[src/rtl/packet_assembly_buffer_pkg.sv]
// Shared flit/packet types and flit decode helpers for the packet assembly buffer.
// A packet is identified by its key; MAX_FLIT_NUM bounds both packet length and slot buffer depth.
package packet_assembly_buffer_pkg;

  localparam int KEY_W        = 4;
  localparam int DATA_W       = 16;
  localparam int MAX_FLIT_NUM = 4;
  localparam int TAIL_W       = $clog2(MAX_FLIT_NUM + 1);

  typedef enum logic [1:0] {
    FLIT_BODY     = 2'b00,
    FLIT_HEAD     = 2'b01,
    FLIT_TAIL     = 2'b10,
    FLIT_HEADTAIL = 2'b11
  } flit_kind_e;

  typedef logic [KEY_W-1:0] packet_key_t;

  typedef struct packed {
    flit_kind_e          kind;
    packet_key_t         key;
    logic [DATA_W-1:0]   data;
  } flit_t;

  typedef struct packed {
    packet_key_t                 key;
    logic [TAIL_W-1:0]           flit_count;
    flit_t [MAX_FLIT_NUM-1:0]    flits;
  } packet_element_t;

  typedef enum logic [1:0] {
    SLOT_FREE     = 2'b00,
    SLOT_FILLING  = 2'b01,
    SLOT_COMPLETE = 2'b10
  } slot_state_e;

  function automatic logic is_head(flit_t f);
    return (f.kind == FLIT_HEAD) || (f.kind == FLIT_HEADTAIL);
  endfunction

  function automatic logic is_tail(flit_t f);
    return (f.kind == FLIT_TAIL) || (f.kind == FLIT_HEADTAIL);
  endfunction

  function automatic packet_key_t get_packet_key(flit_t f);
    return f.key;
  endfunction

endpackage

[src/rtl/completion_index_fifo.sv]
// Small FIFO of slot indices, recording the order in which packets finished assembling.
// Depth equals the slot count, so it can never hold more entries than there are slots.
module completion_index_fifo #(
  parameter int DEPTH = 4,
  parameter int IDX_W = $clog2(DEPTH)
) (
  input  logic             nocclk,
  input  logic             rst_n,
  input  logic             push,
  input  logic [IDX_W-1:0] push_index,
  input  logic             pop,
  output logic             empty,
  output logic [IDX_W-1:0] head_index
);

  localparam int PTR_W = $clog2(DEPTH);
  localparam int CNT_W = PTR_W + 1;

  logic [IDX_W-1:0] entries [DEPTH];
  logic [PTR_W-1:0] rd_ptr;
  logic [PTR_W-1:0] wr_ptr;
  logic [CNT_W-1:0] count;
  logic             do_pop;

  assign empty      = (count == '0);
  assign head_index = entries[rd_ptr];
  assign do_pop     = pop && !empty;

  always_ff @(posedge nocclk) begin
    if (!rst_n) begin
      rd_ptr <= '0;
      wr_ptr <= '0;
      count  <= '0;
    end else begin
      if (push) begin
        entries[wr_ptr] <= push_index;
        wr_ptr          <= wr_ptr + 1'b1;
      end
      if (do_pop) begin
        rd_ptr <= rd_ptr + 1'b1;
      end
      count <= count + CNT_W'(push) - CNT_W'(do_pop);
    end
  end

endmodule

[src/rtl/packet_assembly_buffer.sv]
// Reassembles keyed flit streams into whole packets across SLOT_NUM slots and
// presents completed packets, in completion order, to the transfer stage.
module packet_assembly_buffer
  import packet_assembly_buffer_pkg::*;
#(
  parameter int SLOT_NUM       = 4,
  parameter int TIMEOUT_CYCLES = 1024,
  parameter int DROP_CNT_W     = 8
) (
  input  logic                  nocclk,
  input  logic                  rst_n,
  input  flit_t                 received_flit,
  input  logic                  received_flit_valid,
  output logic                  received_flit_ready,
  output packet_element_t       transfered_packet,
  output logic                  transfered_packet_valid,
  input  logic                  transfered_packet_completed,
  output logic [DROP_CNT_W-1:0] drop_count
);

  localparam int IDX_W   = $clog2(SLOT_NUM);
  localparam int TIMER_W = $clog2(TIMEOUT_CYCLES);
  localparam int BUF_W   = $clog2(MAX_FLIT_NUM);

  slot_state_e              slot_state [SLOT_NUM];
  packet_key_t              slot_key   [SLOT_NUM];
  flit_t [MAX_FLIT_NUM-1:0] slot_buf   [SLOT_NUM];
  logic [TAIL_W-1:0]        slot_tail  [SLOT_NUM];
  logic [TIMER_W-1:0]       slot_timer [SLOT_NUM];

  logic              flit_head, flit_tail, flit_fire;
  packet_key_t       flit_key;
  logic              any_free, match_hit;
  logic [IDX_W-1:0]  free_idx, match_idx, tgt_idx, head_idx;
  logic              slot_touch, slot_overflow, slot_write, flit_drop;
  logic [TAIL_W-1:0] wr_pos;
  logic [SLOT_NUM-1:0] timeout_hit;
  logic              fifo_push, fifo_pop, fifo_empty;

  // Heads need a free slot; body/tail flits are always taken so a full buffer never deadlocks.
  always_comb begin
    flit_head = is_head(received_flit);
    flit_tail = is_tail(received_flit);
    flit_key  = get_packet_key(received_flit);
    any_free  = 1'b0;
    free_idx  = '0;
    match_hit = 1'b0;
    match_idx = '0;
    for (int i = SLOT_NUM - 1; i >= 0; i--) begin
      if (slot_state[i] == SLOT_FREE) begin
        any_free = 1'b1;
        free_idx = IDX_W'(i);
      end
    end
    for (int i = 0; i < SLOT_NUM; i++) begin
      if (slot_state[i] == SLOT_FILLING && slot_key[i] == flit_key) begin
        match_hit = 1'b1;
        match_idx = IDX_W'(i);
      end
    end
    received_flit_ready = !flit_head || any_free;
    flit_fire     = received_flit_valid && received_flit_ready;
    slot_touch    = flit_fire && (flit_head || match_hit);
    tgt_idx       = (flit_head && !match_hit) ? free_idx : match_idx;
    slot_overflow = slot_touch && !flit_head &&
                    (slot_tail[match_idx] == TAIL_W'(MAX_FLIT_NUM));
    slot_write    = slot_touch && !slot_overflow;
    wr_pos        = flit_head ? '0 : slot_tail[match_idx];
    fifo_push     = slot_write && flit_tail;
    flit_drop     = flit_fire && ((flit_head && match_hit) ||
                                  (!flit_head && !match_hit) || slot_overflow);
    fifo_pop      = transfered_packet_completed && !fifo_empty;
    timeout_hit   = '0;
    for (int i = 0; i < SLOT_NUM; i++) begin
      timeout_hit[i] = (slot_state[i] == SLOT_FILLING) &&
                       !(slot_touch && tgt_idx == IDX_W'(i)) &&
                       (slot_timer[i] == TIMER_W'(TIMEOUT_CYCLES - 1));
    end
  end

  always_comb begin
    transfered_packet_valid = !fifo_empty;
    transfered_packet       = '0;
    if (!fifo_empty) begin
      transfered_packet.key        = slot_key[head_idx];
      transfered_packet.flit_count = slot_tail[head_idx];
      transfered_packet.flits      = slot_buf[head_idx];
    end
  end

  // A flit aimed at a slot takes priority over that slot's timeout in the same cycle.
  always_ff @(posedge nocclk) begin
    if (!rst_n) begin
      for (int i = 0; i < SLOT_NUM; i++) begin
        slot_state[i] <= SLOT_FREE;
        slot_key[i]   <= '0;
        slot_tail[i]  <= '0;
        slot_timer[i] <= '0;
      end
      drop_count <= '0;
    end else begin
      for (int i = 0; i < SLOT_NUM; i++) begin
        if (slot_touch && tgt_idx == IDX_W'(i)) begin
          slot_timer[i] <= '0;
          if (slot_overflow) begin
            slot_state[i] <= SLOT_FREE;
          end else begin
            slot_buf[i][wr_pos[BUF_W-1:0]] <= received_flit;
            slot_tail[i]  <= wr_pos + 1'b1;
            slot_key[i]   <= flit_key;
            slot_state[i] <= flit_tail ? SLOT_COMPLETE : SLOT_FILLING;
          end
        end else begin
          case (slot_state[i])
            SLOT_FREE: slot_timer[i] <= '0;
            SLOT_FILLING: begin
              if (timeout_hit[i]) begin
                slot_state[i] <= SLOT_FREE;
                slot_timer[i] <= '0;
              end else begin
                slot_timer[i] <= slot_timer[i] + 1'b1;
              end
            end
            SLOT_COMPLETE: begin
              if (fifo_pop && head_idx == IDX_W'(i)) slot_state[i] <= SLOT_FREE;
            end
            default: slot_state[i] <= SLOT_FREE;
          endcase
        end
      end
      if ((flit_drop || (|timeout_hit)) && drop_count != '1) begin
        drop_count <= drop_count + 1'b1;
      end
    end
  end

  completion_index_fifo #(
    .DEPTH (SLOT_NUM),
    .IDX_W (IDX_W)
  ) u_completion_fifo (
    .nocclk     (nocclk),
    .rst_n      (rst_n),
    .push       (fifo_push),
    .push_index (tgt_idx),
    .pop        (fifo_pop),
    .empty      (fifo_empty),
    .head_index (head_idx)
  );

endmodule
[config.mk]
export PLATFORM = ihp-sg13g2
export DESIGN_NAME = packet_assembly_buffer
export DESIGN_NICKNAME = d
export VERILOG_FILES = /design/src/rtl/packet_assembly_buffer_pkg.sv /design/src/rtl/completion_index_fifo.sv /design/src/rtl/packet_assembly_buffer.sv
export SDC_FILE = /design/constraint.sdc
export NUM_CORES = 1
export LEC_CHECK = 0
export ABC_AREA = 1
export BUFFER_PORTS_ARGS = -buffer_cell sg13g2_buf_2
export CORE_MARGIN = 20
export CORE_UTILIZATION = 50
export DETAILED_ROUTE_END_ITERATION = 16
export PLACE_DENSITY = 0.8
export SETUP_SLACK_MARGIN = 0.2
export SYNTH_ARGS = -nofsm -noshare
export SYNTH_HDL_FRONTEND = slang
export SYNTH_SLANG_ARGS = --single-unit
[constraint.sdc]
create_clock -name nocclk -period 2 [get_ports nocclk]
set_input_delay 0.4 -clock nocclk [delete_from_list [all_inputs] [get_ports nocclk]]
set_output_delay 0.4 -clock nocclk [all_outputs]
set_load 0.03 [all_outputs]
### Word-level counts from Yosys, hierarchy flattened

Memories as Yosys holds them, arrays and structs flattened. A register that Yosys moved wholly into a read port is not among the register bits.
Index checks and enable logic that the tools add are counted.

* bits in registers: 15
* input port bits: 26
* RAM bits: 436
* output and inout bits: 105
* memories kept: 6
* word-level logic and storage cells: 370

* $lt $le $gt $ge: 2
* add/sub/neg operators: 10
* equal/unequal tests: 27
* multiplexer cells: 213
* reduce and logical (&&, ||, !) cells: 64
* bitwise gates (word level): 44

Memories
* slot_buf: words 4, bits a word 88, rd ports 1, clocked after memory_dff 0, wr ports 1, RTL line packet_assembly_buffer.sv:27 `flit_t [MAX_FLIT_NUM-1:0] slot_buf [SLOT_NUM];`
* slot_timer: words 4, bits a word 10, rd ports 4, clocked after memory_dff 0, wr ports 4, RTL line packet_assembly_buffer.sv:29 `logic [TIMER_W-1:0] slot_timer [SLOT_NUM];`
* slot_key: words 4, bits a word 4, rd ports 5, clocked after memory_dff 0, wr ports 4, RTL line packet_assembly_buffer.sv:26 `packet_key_t slot_key [SLOT_NUM];`
* slot_tail: words 4, bits a word 3, rd ports 2, clocked after memory_dff 0, wr ports 4, RTL line packet_assembly_buffer.sv:28 `logic [TAIL_W-1:0] slot_tail [SLOT_NUM];`
* slot_state: words 4, bits a word 2, rd ports 4, clocked after memory_dff 0, wr ports 4, RTL line packet_assembly_buffer.sv:25 `slot_state_e slot_state [SLOT_NUM];`
* u_completion_fifo.entries: words 4, bits a word 2, rd ports 1, clocked after memory_dff 1, wr ports 1, RTL line completion_index_fifo.sv:19 `logic [IDX_W-1:0] entries [DEPTH];`

Operators with widths (number)
* $mux W88: 10
* $reduce_or A88 Y1: 3
* $mux W10: 16
* $mux W1: 142
* $mux W95: 1
* $mux W2: 33
* $demux W22 S2: 1
* $or A1 B1 Y1: 44
* $add A10 B1 Y10 const B: 4
* $eq A10 B10 Y1 const B: 4
* $logic_and A1 B1 Y1: 34
* $mux W22: 1
* $eq A2 B2 Y1 const B: 10
* $eq A4 B4 Y1: 4
* $mux W4: 4
* $mux W3: 5
* $eq A2 B1 Y1 const B: 7
* $logic_not A2 Y1: 6
* $reduce_or A3 Y1: 4
* $add A8 B1 Y8 const B: 1
* $logic_not A1 Y1: 8
* $ne A8 B8 Y1 const B: 1
* $logic_or A1 B1 Y1: 7
* $add A2 B1 Y2 const B: 2
* 8 further kinds: 8

### Logic depth before layout (Yosys ltp)

Gate-level depths: netlist of run 1.
An unclocked memory read counts as a cell.

* word-level depth: 23
* mapped depth: 22
* gate-level depth less buffers: 18

### Cells and area by module

Synthesis of run 1 repeated with hierarchy kept, for this count alone.

* cells, all modules: 2216
* area, all modules: 39221.9 sq um

By module, submodules not included
* packet_assembly_buffer: times used 1, area an instance 37763.2 sq um, sequential area each 21359.1 sq um, cells each 2125
* completion_index_fifo: times used 1, area an instance 1458.7 sq um, sequential area each 832.8 sq um, cells each 91

### Least setup slack after synthesis of run 1

No wires, ideal clock.

* path kind: input to register
* from: input received_flit[19] (netlist name)
* to: memory slot_buf[2][44] (netlist name)
* cell stages on the path: 19
* data required time: 1873 ps
* slack: 28 ps
* setup time: 127 ps
* buffers on the path: 4
* data arrival time: 1845 ps
* cell sequence: buf_8 > xor2_1 > nand2b_1 > nor2_2 > a21oi_2 > nor2b_2 > nor2_1 > nor2_2 > nor2_2 > nand2_2 > inv_4 > nand2_2 > nand2_2 > nor2_2 > buf_8 > nand2_2 > buf_16 > buf_16 > o21ai_1

* word-level cells in the longest chain between the ends: 18
* elaborated cells between the ends (all ways): 62
* classes of those cells: order compare (2); eq/ne (8); mux (32); reduce/logical (19); memory (1)

Ends and longest elaborated chain
* start, declared: RTL line packet_assembly_buffer.sv:12 `input flit_t received_flit,`
* parallel branches: the longest is 18 deep, another holds $mem_v2 Z4 W3
* end, declared: RTL line packet_assembly_buffer.sv:27

Several ways; the timed one is not identified.

==> flow_summary_export.csv, run 1 <==
group,metric,value,unit
outcome,status,"finished, violations left",
outcome,violations,"fanout limit, setup timing",
finish,area_growth_syn_to_layout,43.5,%
floorplanning,well_tap_count,0,
floorplanning,core,81600,um2
cts,cts_hold_buf,0,
floorplanning,rows,75,
drt,drc,0,
critical_path,path_class,"flip-flop to flip-flop",
logic_synthesis,muxShareOfSynthArea,0,%
finish,mostFrequentLayoutCells,"453 x tiehi, 436 x dfrbpq_1, 431 x nand2_2",
logic_synthesis,yosysUniqueCellTypes,34,
finish,postLayoutCellArea,59700,um2
logic_synthesis,synth_compound_gate_area_share,17.0,%
logic_synthesis,yosysSeqAreaShare,53.3,%
logic_synthesis,synthSimpleGateAreaFrac,16.5,%
logic_synthesis,ys_seq_elements,453,
cts,clockRootBuffer,"buf_16",
placement,port_buffers,130,
timing,timing.fmax,439,MHz
logic_synthesis,synth_top_area_share,53.3,%
drt,vias,22400,
timing,fin_tns_setup,-52.67,ns
finish,antenna_cells,0,
cts,cts_tree,"built",
cts,htree_levels,4,
logic_synthesis,synthXorXnorAreaFrac,0.628,%
power,powerDensity,456,nW/um2
logic_synthesis,netlist_instances,2236,
finish,layout-drive-gt1-share,36.9,%
timing,slew_violations,0,
placement,hpwl,62900,um
global_route,grt_max_degree,17,
hold_path,hp-class,"flip-flop to flip-flop",
timing,rsz0062_at_grt,"yes",
logic_synthesis,synthFlopType,"dfrbpq_1",
finish,utilization,73.1,%
power,ir_worst_vdd,0.0129,V
global_route,grt_overflow,0,
global_route,grt_pass1_wl,144000,um
placement,dpl-instance-area,46500,um2
floorplanning,start_util,51.0,%
floorplanning,die_w,328,um
timing,hold_viol,0,
drt,via_per_inst,6.85,
run,max-cap-violations,0,
critical_path,worstPathArrival,2.44,ns
cts,cts_sinks,453,
placement,place_congestion,0.534,
floorplanning,ioPinCount,131,
logic_synthesis,netlist_area,41600,um2
timing,finalClockSkew,0.00829,ns
placement,placedCellCount,3026,
critical_path,required,2.16,ns
critical_path,startpoint_type,"flip-flop",
global_route,grt_usage,11.2,%
logic_synthesis,avgSynthCellArea,18.6,um2
global_route,antenna_found_initial,0,
logic_synthesis,yosysTopAreaCell,"dfrbpq_1",
floorplanning,die_h,328,um
logic_synthesis,ys_warn_count,1,
logic_synthesis,synth_comb_area_leader,"compound AO/OA/AOI/OAI gates",
critical_path,startpoint,"slot_state[2][0]$_SDFFCE_PP0P_",
drt,drt_iter0_markers,2611,
drt,wl,122000,um
cts,clockBufferDepth,3,
timing,finalCritPeriodShare,114,%
drt,drtPass1Iterations,5,
timing,drv_fanout,1,
timing,fin_crit,2.28,ns
timing,worst_slack,-0.278,ns
finish,final_common_cell,"tiehi",
power,p_leak,2110,nW
floorplanning,die_area,108000,um2
cts,numCtsBuffers,74,
drt,routedWlPerCell,37.3,um
drt,antenna_left,0,
hold_path,hp-start,"slot_buf[3][86]$_DFFE_PP_",
timing,setup_violations,509,
finish,nets,3287,
global_route,grt_pass1_vias,19400,
critical_path,reg2reg_from,"slot_state[2][0]$_SDFFCE_PP0P_",
timing,max-slew-margin-rel,84.6,%
timing,worstMarginPinSlew,0.386,ns
cts,cts.clk_slew.worst_paths,0.03,ns
logic_synthesis,synth_area_leaders,"dfrbpq_1 53%, o21ai_1 8.8%, nand2_2 8.5%",
cts,clk_latency,0.32,ns
critical_path,crit_path_max_fanout,6,
finish,final_cell_count_no_fill,3268,
critical_path,end_kind,"flip-flop",
==> layout make-up <==
type	instances	area [um2]
Clock buffer	81	3670
Sequential cell	453	22200
Tie cell	453	3290
Clock inverter	2	12.7
Timing Repair Buffer	686	14400
Fill cell	2743	21900
Inverter	123	853
Multi-Input combinational cell	1470	15200
==> through the flow <==
stage	worst slack (ns)	power, mW	hold WS, ns
floorplan	0.0444	14.6	0.260
global placement	-0.202	15.7	0.269
detailed placement	-0.397	15.8	0.274
CTS	-0.0347	25.5	0.280
global route	-0.355	27.7	0.292
finish	-0.278	27.2	0.279
==> cells by family after synthesis <==
logic type,Yosys count
AO/OA/AOI/OAI,738
buffers and inverters,312
AND/OR/NAND/NOR,714
flip-flops,453
other,1
XOR/XNOR,18
==> final timing paths <==
path	to	slack (ns)	cells after the start
worst min register to register	slot_buf[3][86]$_DFFE_PP_	0.28	1
worst max register to register	slot_buf[1][19]$_DFFE_PP_	-0.28	22
worst max-delay path	slot_buf[1][19]$_DFFE_PP_	-0.28	22
worst min-delay path	slot_buf[3][86]$_DFFE_PP_	0.28	1
==> repair_timing <==
action | in CTS | in global routing
setup buffers | 62 | 97
endpoints found under the setup margin | 526 | 544
gates resized for setup | 459 | 451
cloned | 0 | 0
pin swaps | 88 | 174
==> critical path, cell delays in order, from the launching register on <==
cell and delay [ns]:
dfrbpq_2 0.20, inv_4 0.03, nor2_2 0.09, nand3_1 0.11, buf_1 0.10, nor2b_2 0.05, nand2_2 0.06, buf_2 0.09
o21ai_1 0.12, o21ai_1 0.11, nand3_1 0.09, inv_2 0.04, nand2_2 0.05, inv_4 0.03, nand2_2 0.03, nand2_2 0.08
nor2_2 0.15, buf_1 0.12, buf_1 0.08, nand2_2 0.10, buf_8 0.13, buf_16 0.09, o21ai_1 0.14
==> synth_stat cells (all sizes together), types with 3 or more instances <==
cell and count:
a22oi 190, nor4 4, nor2 98, xor2 3, a21oi 144, dfrbpq 453
nand2b 8, xnor2 15, nand3b 4, nand2 494, nand3 24, nor2b 18
and3 3, o21ai 403, buf 189, nor3 38, nand4 3, and2 18
inv 123
==> state kept, by name, indices dropped and copies added, names as in the netlist, named ones only <==
| register | flops |
|---|---|
| drop_count | 8 |
| slot_buf | 352 |
| slot_key | 16 |
| slot_state | 8 |
| slot_tail | 12 |
| slot_timer | 40 |
| u_completion_fifo.count | 3 |
| u_completion_fifo.entries | 8 |
| u_completion_fifo.rd_ptr | 2 |
| u_completion_fifo.wr_ptr | 2 |
==> report_power, final <==
part | switching, mW | internal [mW]
clock | 3.06 | 5.89
combinational | 2.65 | 2.56
sequential | 0.237 | 12.8
total | 5.94 | 21.3
==> routing by layer <==
layer   vias to the layer above  wire length (um)  track usage [%]  share of wire (%)
Metal4                       46             14700            0.379                 12
Metal1                     9588                 -                -                  -
Metal3                     1862             43900             16.0                 36
Metal5                        -               198                0               0.16
Metal2                    10900             63100             30.0                 52
(Power assumes the default switching activity.)
==> run 2, diff against run 1 <==
- SKIP_CTS_REPAIR_TIMING: unset -> 1
==> run 2 against run 1 <==
The run still ends with fanout limit, setup timing unresolved. Fmax grew 2.1%. Non-clock buffer count decreased by 68. First-iteration DRC count is 42% lower. Sequential cell count stayed put. Global-route usage fell by 1.3 points. Die area did not move. Total power shrank 3.6%. Core utilization shrank 4.9 points. Clock power shrank 2%. Worst hold slack worse by 0.0019 ns. Sequential share of layout area rose by 2.6 points. Critical endpoint is now slot_buf[2][34]$_DFFE_PP_.
==> flow_summary_export.csv, run 2 (synthesized netlist as in run 1, its figures left out) <==
group,metric,value,unit
timing,fin_crit,2.23,ns
drt,via_per_inst,6.27,
drt,drc,0,
drt,route.metal4.wl,7600,um
finish,antenna_cells,0,
timing,worst_slack,-0.230,ns
drt,drt_iter0_markers,1523,
timing,worstMarginPinSlew,0.363,ns
placement,place_congestion,0.534,
global_route,grt_usage,9.91,%
critical_path,end_kind,"flip-flop",
floorplanning,die_area,108000,um2
critical_path,reg2reg_from,"slot_state[2][0]$_SDFFCE_PP0P_",
floorplanning,die_w,328,um
finish,final_common_cell,"tiehi",
placement,hpwl,62900,um
cts,clk_latency,0.32,ns
floorplanning,core,81600,um2
timing,finalCritPeriodShare,112,%
drt,drtPass1Iterations,5,
critical_path,r2r_setup_slack,-0.23,ns
finish,multi_input_area,14800,um2
timing,fin_tns_setup,-28.21,ns
timing,hold_viol,0,
global_route,grt_max_degree,17,
power,powerDensity,470,nW/um2
timing,rsz0062_at_grt,"yes",
critical_path,startpoint_type,"flip-flop",
critical_path,crit_path_max_fanout,7,
finish,nets,3219,
drt,wl_metal2,53100,um
power,p_leak,2210,nW
drt,top_layer,"Metal5",
hold_path,hp-start,"slot_buf[3][86]$_DFFE_PP_",
cts,cts_tree,"built",
drt,metal3_length,38000,um
finish,largest_register_ffs,352,
drt,routedWlPerCell,30.9,um
global_route,grt_pass1_wl,128000,um
finish,layout-drive-gt1-share,32.3,%
timing,whs,0.277,ns
timing,finalClockSkew,0.00999,ns
hold_path,hp-class,"flip-flop to flip-flop",
placement,port_buffers,130,
finish,area_growth_syn_to_layout,34.0,%
floorplanning,ioPinCount,131,
timing,timing.fmax,448,MHz
finish,mostFrequentLayoutCells,"453 x tiehi, 450 x dfrbpq_1, 403 x o21ai_1",
critical_path,cp_cell_sequence,"inv_4 -> nor2_2 -> nand3_1 -> nor2b_2 -> nand2_2 -> a21oi_2 -> buf_1 -> buf_1 -> nor2b_2 -> nand3_1 -> buf_2 -> nor2_2 -> buf_8 -> nand2_2 -> buf_8 -> buf_16 -> o21ai_1",
cts,clockRootBuffer,"buf_16",
floorplanning,well_tap_count,0,
drt,vias,20000,
cts,clockBufferDepth,3,
cts,numCtsBuffers,74,
critical_path,startpoint,"slot_state[2][0]$_SDFFCE_PP0P_",
power,ir_worst_vdd,0.00718,V
global_route,grt_overflow,0,
cts,cts.clk_slew.worst_paths,0.03,ns
critical_path,required,2.14,ns
critical_path,cpPeakStageDelay,0.20,ns
cts,cts_sinks,453,
finish,fillers,3230,
drt,wl,98800,um
timing,max-slew-margin-rel,85.5,%
finish,utilization,68.3,%
critical_path,path_class,"flip-flop to flip-flop",
cts,htree_levels,4,
timing,slew_violations,0,
outcome,violations,"fanout limit, setup timing",
critical_path,cpMaxStageDelayCell,"dfrbpq_2",
outcome,status,"finished, violations left",
global_route,grt_pass1_vias,18400,
critical_path,worstPathArrival,2.37,ns
timing,drv_fanout,1,
floorplanning,die_h,328,um
run,max-cap-violations,0,
finish,regArea,22200,um2
placement,pre_cts_slack,-0.397,ns
floorplanning,rows,75,
global_route,antenna_found_initial,0,
drt,antenna_left,0,
timing,setup_violations,374,
floorplanning,start_util,51.0,%
run 2: changes by cell type in the layout (fill, tap and decap cells not counted), sizes merged:
cell and change:
buf -68
run 2: layer usage:
| layer | track usage [%] | vias up |
|---|---|---|
| Metal5 | 0 | - |
| Metal4 | 0.142 | 11 |
| Metal3 | 14.9 | 1070 |
| Metal2 | 25.7 | 9511 |
| Metal1 | - | 9457 |
run 2: worst max-delay path, delay by kind of cell (launching register included):
family | cells | cell delay, ns
AND/OR/NAND/NOR | 8 | 0.86
buffers and inverters | 7 | 0.68
AO/OA/AOI/OAI | 2 | 0.34
flip-flops | 1 | 0.20
run 2: power breakdown:
| part | switching (mW) | internal [mW] | total [mW] |
|---|---|---|---|
| sequential | 0.204 | 12.8 | 13.0 |
| clock | 2.91 | 5.88 | 8.80 |
| combinational | 2.34 | 2.06 | 4.40 |
| total | 5.46 | 20.8 | 26.2 |
run 2: final cells by class:
class                           instances  area share [%]
Inverter                              123            1.36
Multi-Input combinational cell       1470            26.6
Clock inverter                          2          0.0228
Tie cell                              453            5.90
Clock buffer                           81            6.59
Sequential cell                       453            39.8
Timing Repair Buffer                  618            19.7
run 2: final timing paths:
check | endpoint | depth (start not counted)
worst max register to register | slot_buf[2][34]$_DFFE_PP_ | 17
worst max-delay path | slot_buf[2][34]$_DFFE_PP_ | 17
worst min register to register | slot_buf[3][86]$_DFFE_PP_ | 1
worst min-delay path | slot_buf[3][86]$_DFFE_PP_ | 1
run 2: per-stage QoR:
step,std cells,area (um2),power (mW)
final,3200,55700,26.2
after CTS,3109,50200,24.5
after floorplan,2688,45200,14.6
after detailed placement,3026,46500,15.8
after global routing,3200,55700,26.8
after global placement,3025,46500,15.7
==> run 3, diff against run 2 <==
- CORE_UTILIZATION: 50 -> 25
- PLACE_DENSITY: 0.8 -> 0.49
==> run 3 against run 2 <==
The run still ends with fanout limit, setup timing unresolved. Total power is 2.9% lower. Clock power hardly changed. Clock skew hardly changed. Register-to-register slack better by 0.21 ns. Final area is 0.98% lower. Worst hold slack worse by 0.0028 ns. Die area is 86% higher. Via count is 14% lower. Core utilization is 35 points lower. Sequential share of layout area is 0.39 points higher. Sequential power hardly changed. Non-clock buffer count is 3 higher. Highest routed layer is now Metal4.
==> flow_summary_export.csv, run 3 (synthesized netlist as in run 1, its figures left out) <==
group,metric,value,unit
outcome,status,"finished, violations left",
outcome,violations,"fanout limit, setup timing",
finish,nets,3222,
power,p_sw,5.24,mW
drt,antenna_left,0,
floorplanning,well_tap_count,0,
cts,numCtsBuffers,74,
hold_path,hold_depth,1,
timing,worst_slack,-0.0240,ns
placement,hpwl,67100,um
placement,dpl-instance-area,46800,um2
power,intPower,20.2,mW
timing,finalCritPeriodShare,101,%
hold_path,hp-class,"flip-flop to flip-flop",
power,power,25.5,mW
finish,final_cell_count_no_fill,3202,
drt,wl_metal2,45300,um
finish,layout-drive-gt1-share,32.0,%
cts,cts_sinks,453,
cts,htree_levels,4,
timing,timing.fmax,494,MHz
critical_path,required,2.20,ns
cts,clockBufferDepth,3,
power,clkPwrFrac,34.7,%
run,max-cap-violations,0,
power,share_comb_of_total_power,14.3,%
floorplanning,die_area,201000,um2
placement,port_buffers,130,
power,pwr-share-seq,51.0,%
power,ir_worst_vdd,0.0141,V
finish,mostFrequentLayoutCells,"453 x tiehi, 450 x dfrbpq_1, 403 x o21ai_1",
power,swShare,20.6,%
timing,finalClockSkew,0.00993,ns
power,p_leak,7250,nW
drt,routedWlPerCell,27.3,um
critical_path,cp_cell_sequence,"xnor2_1 -> nand3_1 -> nor2_2 -> a21oi_2 -> buf_8 -> nor2b_2 -> nor2_2 -> nor2_2 -> nor2_2 -> nand2_2 -> inv_4 -> nand2_2 -> nand2_2 -> buf_1 -> buf_1 -> nor2_2 -> buf_8 -> nand2_2 -> buf_16 -> buf_8 -> o21ai_1",
finish,fillers,10600,
critical_path,r2r_setup_slack,-0.02,ns
drt,drtPass1Iterations,4,
drt,drt_iter0_markers,546,
timing,max-slew-margin-rel,84.8,%
finish,antenna_cells,0,
drt,route.metal4.wl,630,um
timing,fin_crit,2.02,ns
finish,final_common_cell,"tiehi",
finish,postLayoutCellArea,55200,um2
drt,drc,0,
timing,rsz0062_at_grt,"yes",
critical_path,worstRegToRegCells,21,
power,powerDensity,461,nW/um2
critical_path,startpoint_type,"flip-flop",
global_route,grt_pass1_wl,128000,um
hold_path,hold-path-endpoint,"slot_buf[1][42]$_DFFE_PP_",
critical_path,crit_path_max_fanout,8,
drt,metal3_length,41500,um
floorplanning,rows,107,
critical_path,reg2reg_from,"slot_key[1][0]$_SDFFCE_PN0P_",
drt,via_per_inst,5.40,
timing,slew_violations,0,
drt,vias,17300,
global_route,grt_overflow,0,
critical_path,cp_common_cell,"nor2_2",
placement,placedCellCount,3057,
cts,cts.clk_slew.worst_paths,0.02,ns
timing,hold_viol,0,
cts,clockRootBuffer,"buf_16",
hold_path,hp-start,"slot_buf[1][42]$_DFFE_PP_",
floorplanning,ioPinCount,131,
critical_path,cpMaxStageDelayCell,"dfrbpq_1",
global_route,grt_max_degree,17,
timing,whs,0.274,ns
cts,clk_latency,0.33,ns
critical_path,worst_r2r_endpoint,"slot_buf[0][29]$_DFFE_PP_",
timing,drv_fanout,1,
finish,area_growth_syn_to_layout,32.7,%
floorplanning,core,165000,um2
floorplanning,die_h,448,um
critical_path,path_class,"flip-flop to flip-flop",
floorplanning,die_w,448,um
critical_path,end_kind,"flip-flop",
global_route,grt_usage,5.52,%
critical_path,cpPeakStageDelay,0.19,ns
global_route,antenna_found_initial,0,
drt,top_layer,"Metal4",
floorplanning,start_util,25.2,%
global_route,grt_pass1_vias,18000,
placement,place_congestion,0.495,
finish,largest_register_ffs,352,
drt,wl,87500,um
timing,worstMarginPinSlew,0.381,ns
critical_path,worstPathArrival,2.22,ns
cts,cts_tree,"built",
timing,setup_violations,76,
==> run 3: power by group through the flow <==
stage / clock (mW) / sequential (mW) / combinational (mW)
2_1_floorplan: 0 / 13.0 / 1.54
5_1_grt: 9.35 / 13.0 / 3.99
6_report: 8.83 / 13.0 / 3.64
3_5_place_dp: 0 / 13.1 / 2.95
3_3_place_gp: 0 / 13.1 / 2.96
4_1_cts: 8.99 / 13.0 / 2.96
==> run 3: layer usage <==
layer | global-route usage, % | vias up
Metal5 | 0 | -
Metal2 | 12.3 | 7771
Metal3 | 9.94 | 85
Metal1 | - | 9430
Metal4 | 0 | 0
==> run 3: final cells by class <==
type	instances	area, um2	share of cell area (%)
Timing Repair Buffer	621	10400	18.9
Sequential cell	453	22200	40.2
Inverter	123	771	1.40
Clock buffer	82	3700	6.70
Multi-Input combinational cell	1470	14800	26.9
Tie cell	453	3290	5.96
==> run 3: worst max path at each step <==
stage | slack, ns | end | from | depth (start not counted)
6_report | -0.02 | slot_buf[0][29]$_DFFE_PP_ | slot_key[1][0]$_SDFFCE_PN0P_ | 21
2_1_floorplan | 0.04 | slot_buf[2][44]$_DFFE_PP_ | received_flit[19] | 19
5_1_grt | -0.22 | transfered_packet[32] | flip-flop | 11
3_5_place_dp | -0.30 | slot_buf[1][11]$_DFFE_PP_ | received_flit[17] | 20
4_1_cts | -0.39 | transfered_packet[8] | flip-flop | 10
3_3_place_gp | -0.30 | slot_buf[1][11]$_DFFE_PP_ | received_flit[17] | 16
==> run 3: through the flow <==
| step | TNS (ns) | util (%) | setup slack (ns) |
|---|---|---|---|
| final | -0.464 | 33.5 | -0.0240 |
| after CTS | -28.80 | 30.6 | -0.395 |
| after detailed placement | -96.15 | 28.4 | -0.297 |
| after floorplan | 0 | - | 0.0444 |
| after global placement | -90.78 | 28.4 | -0.297 |
| after global routing | -62.05 | 33.5 | -0.219 |
==> run 3: critical path, delay by kind of cell (launching register included) <==
family          cells  cell delay, ns
flops               1            0.19
compound gates      2            0.19
buf+inv             7            0.58
xor+xnor            1            0.17
simple gates       11            0.75
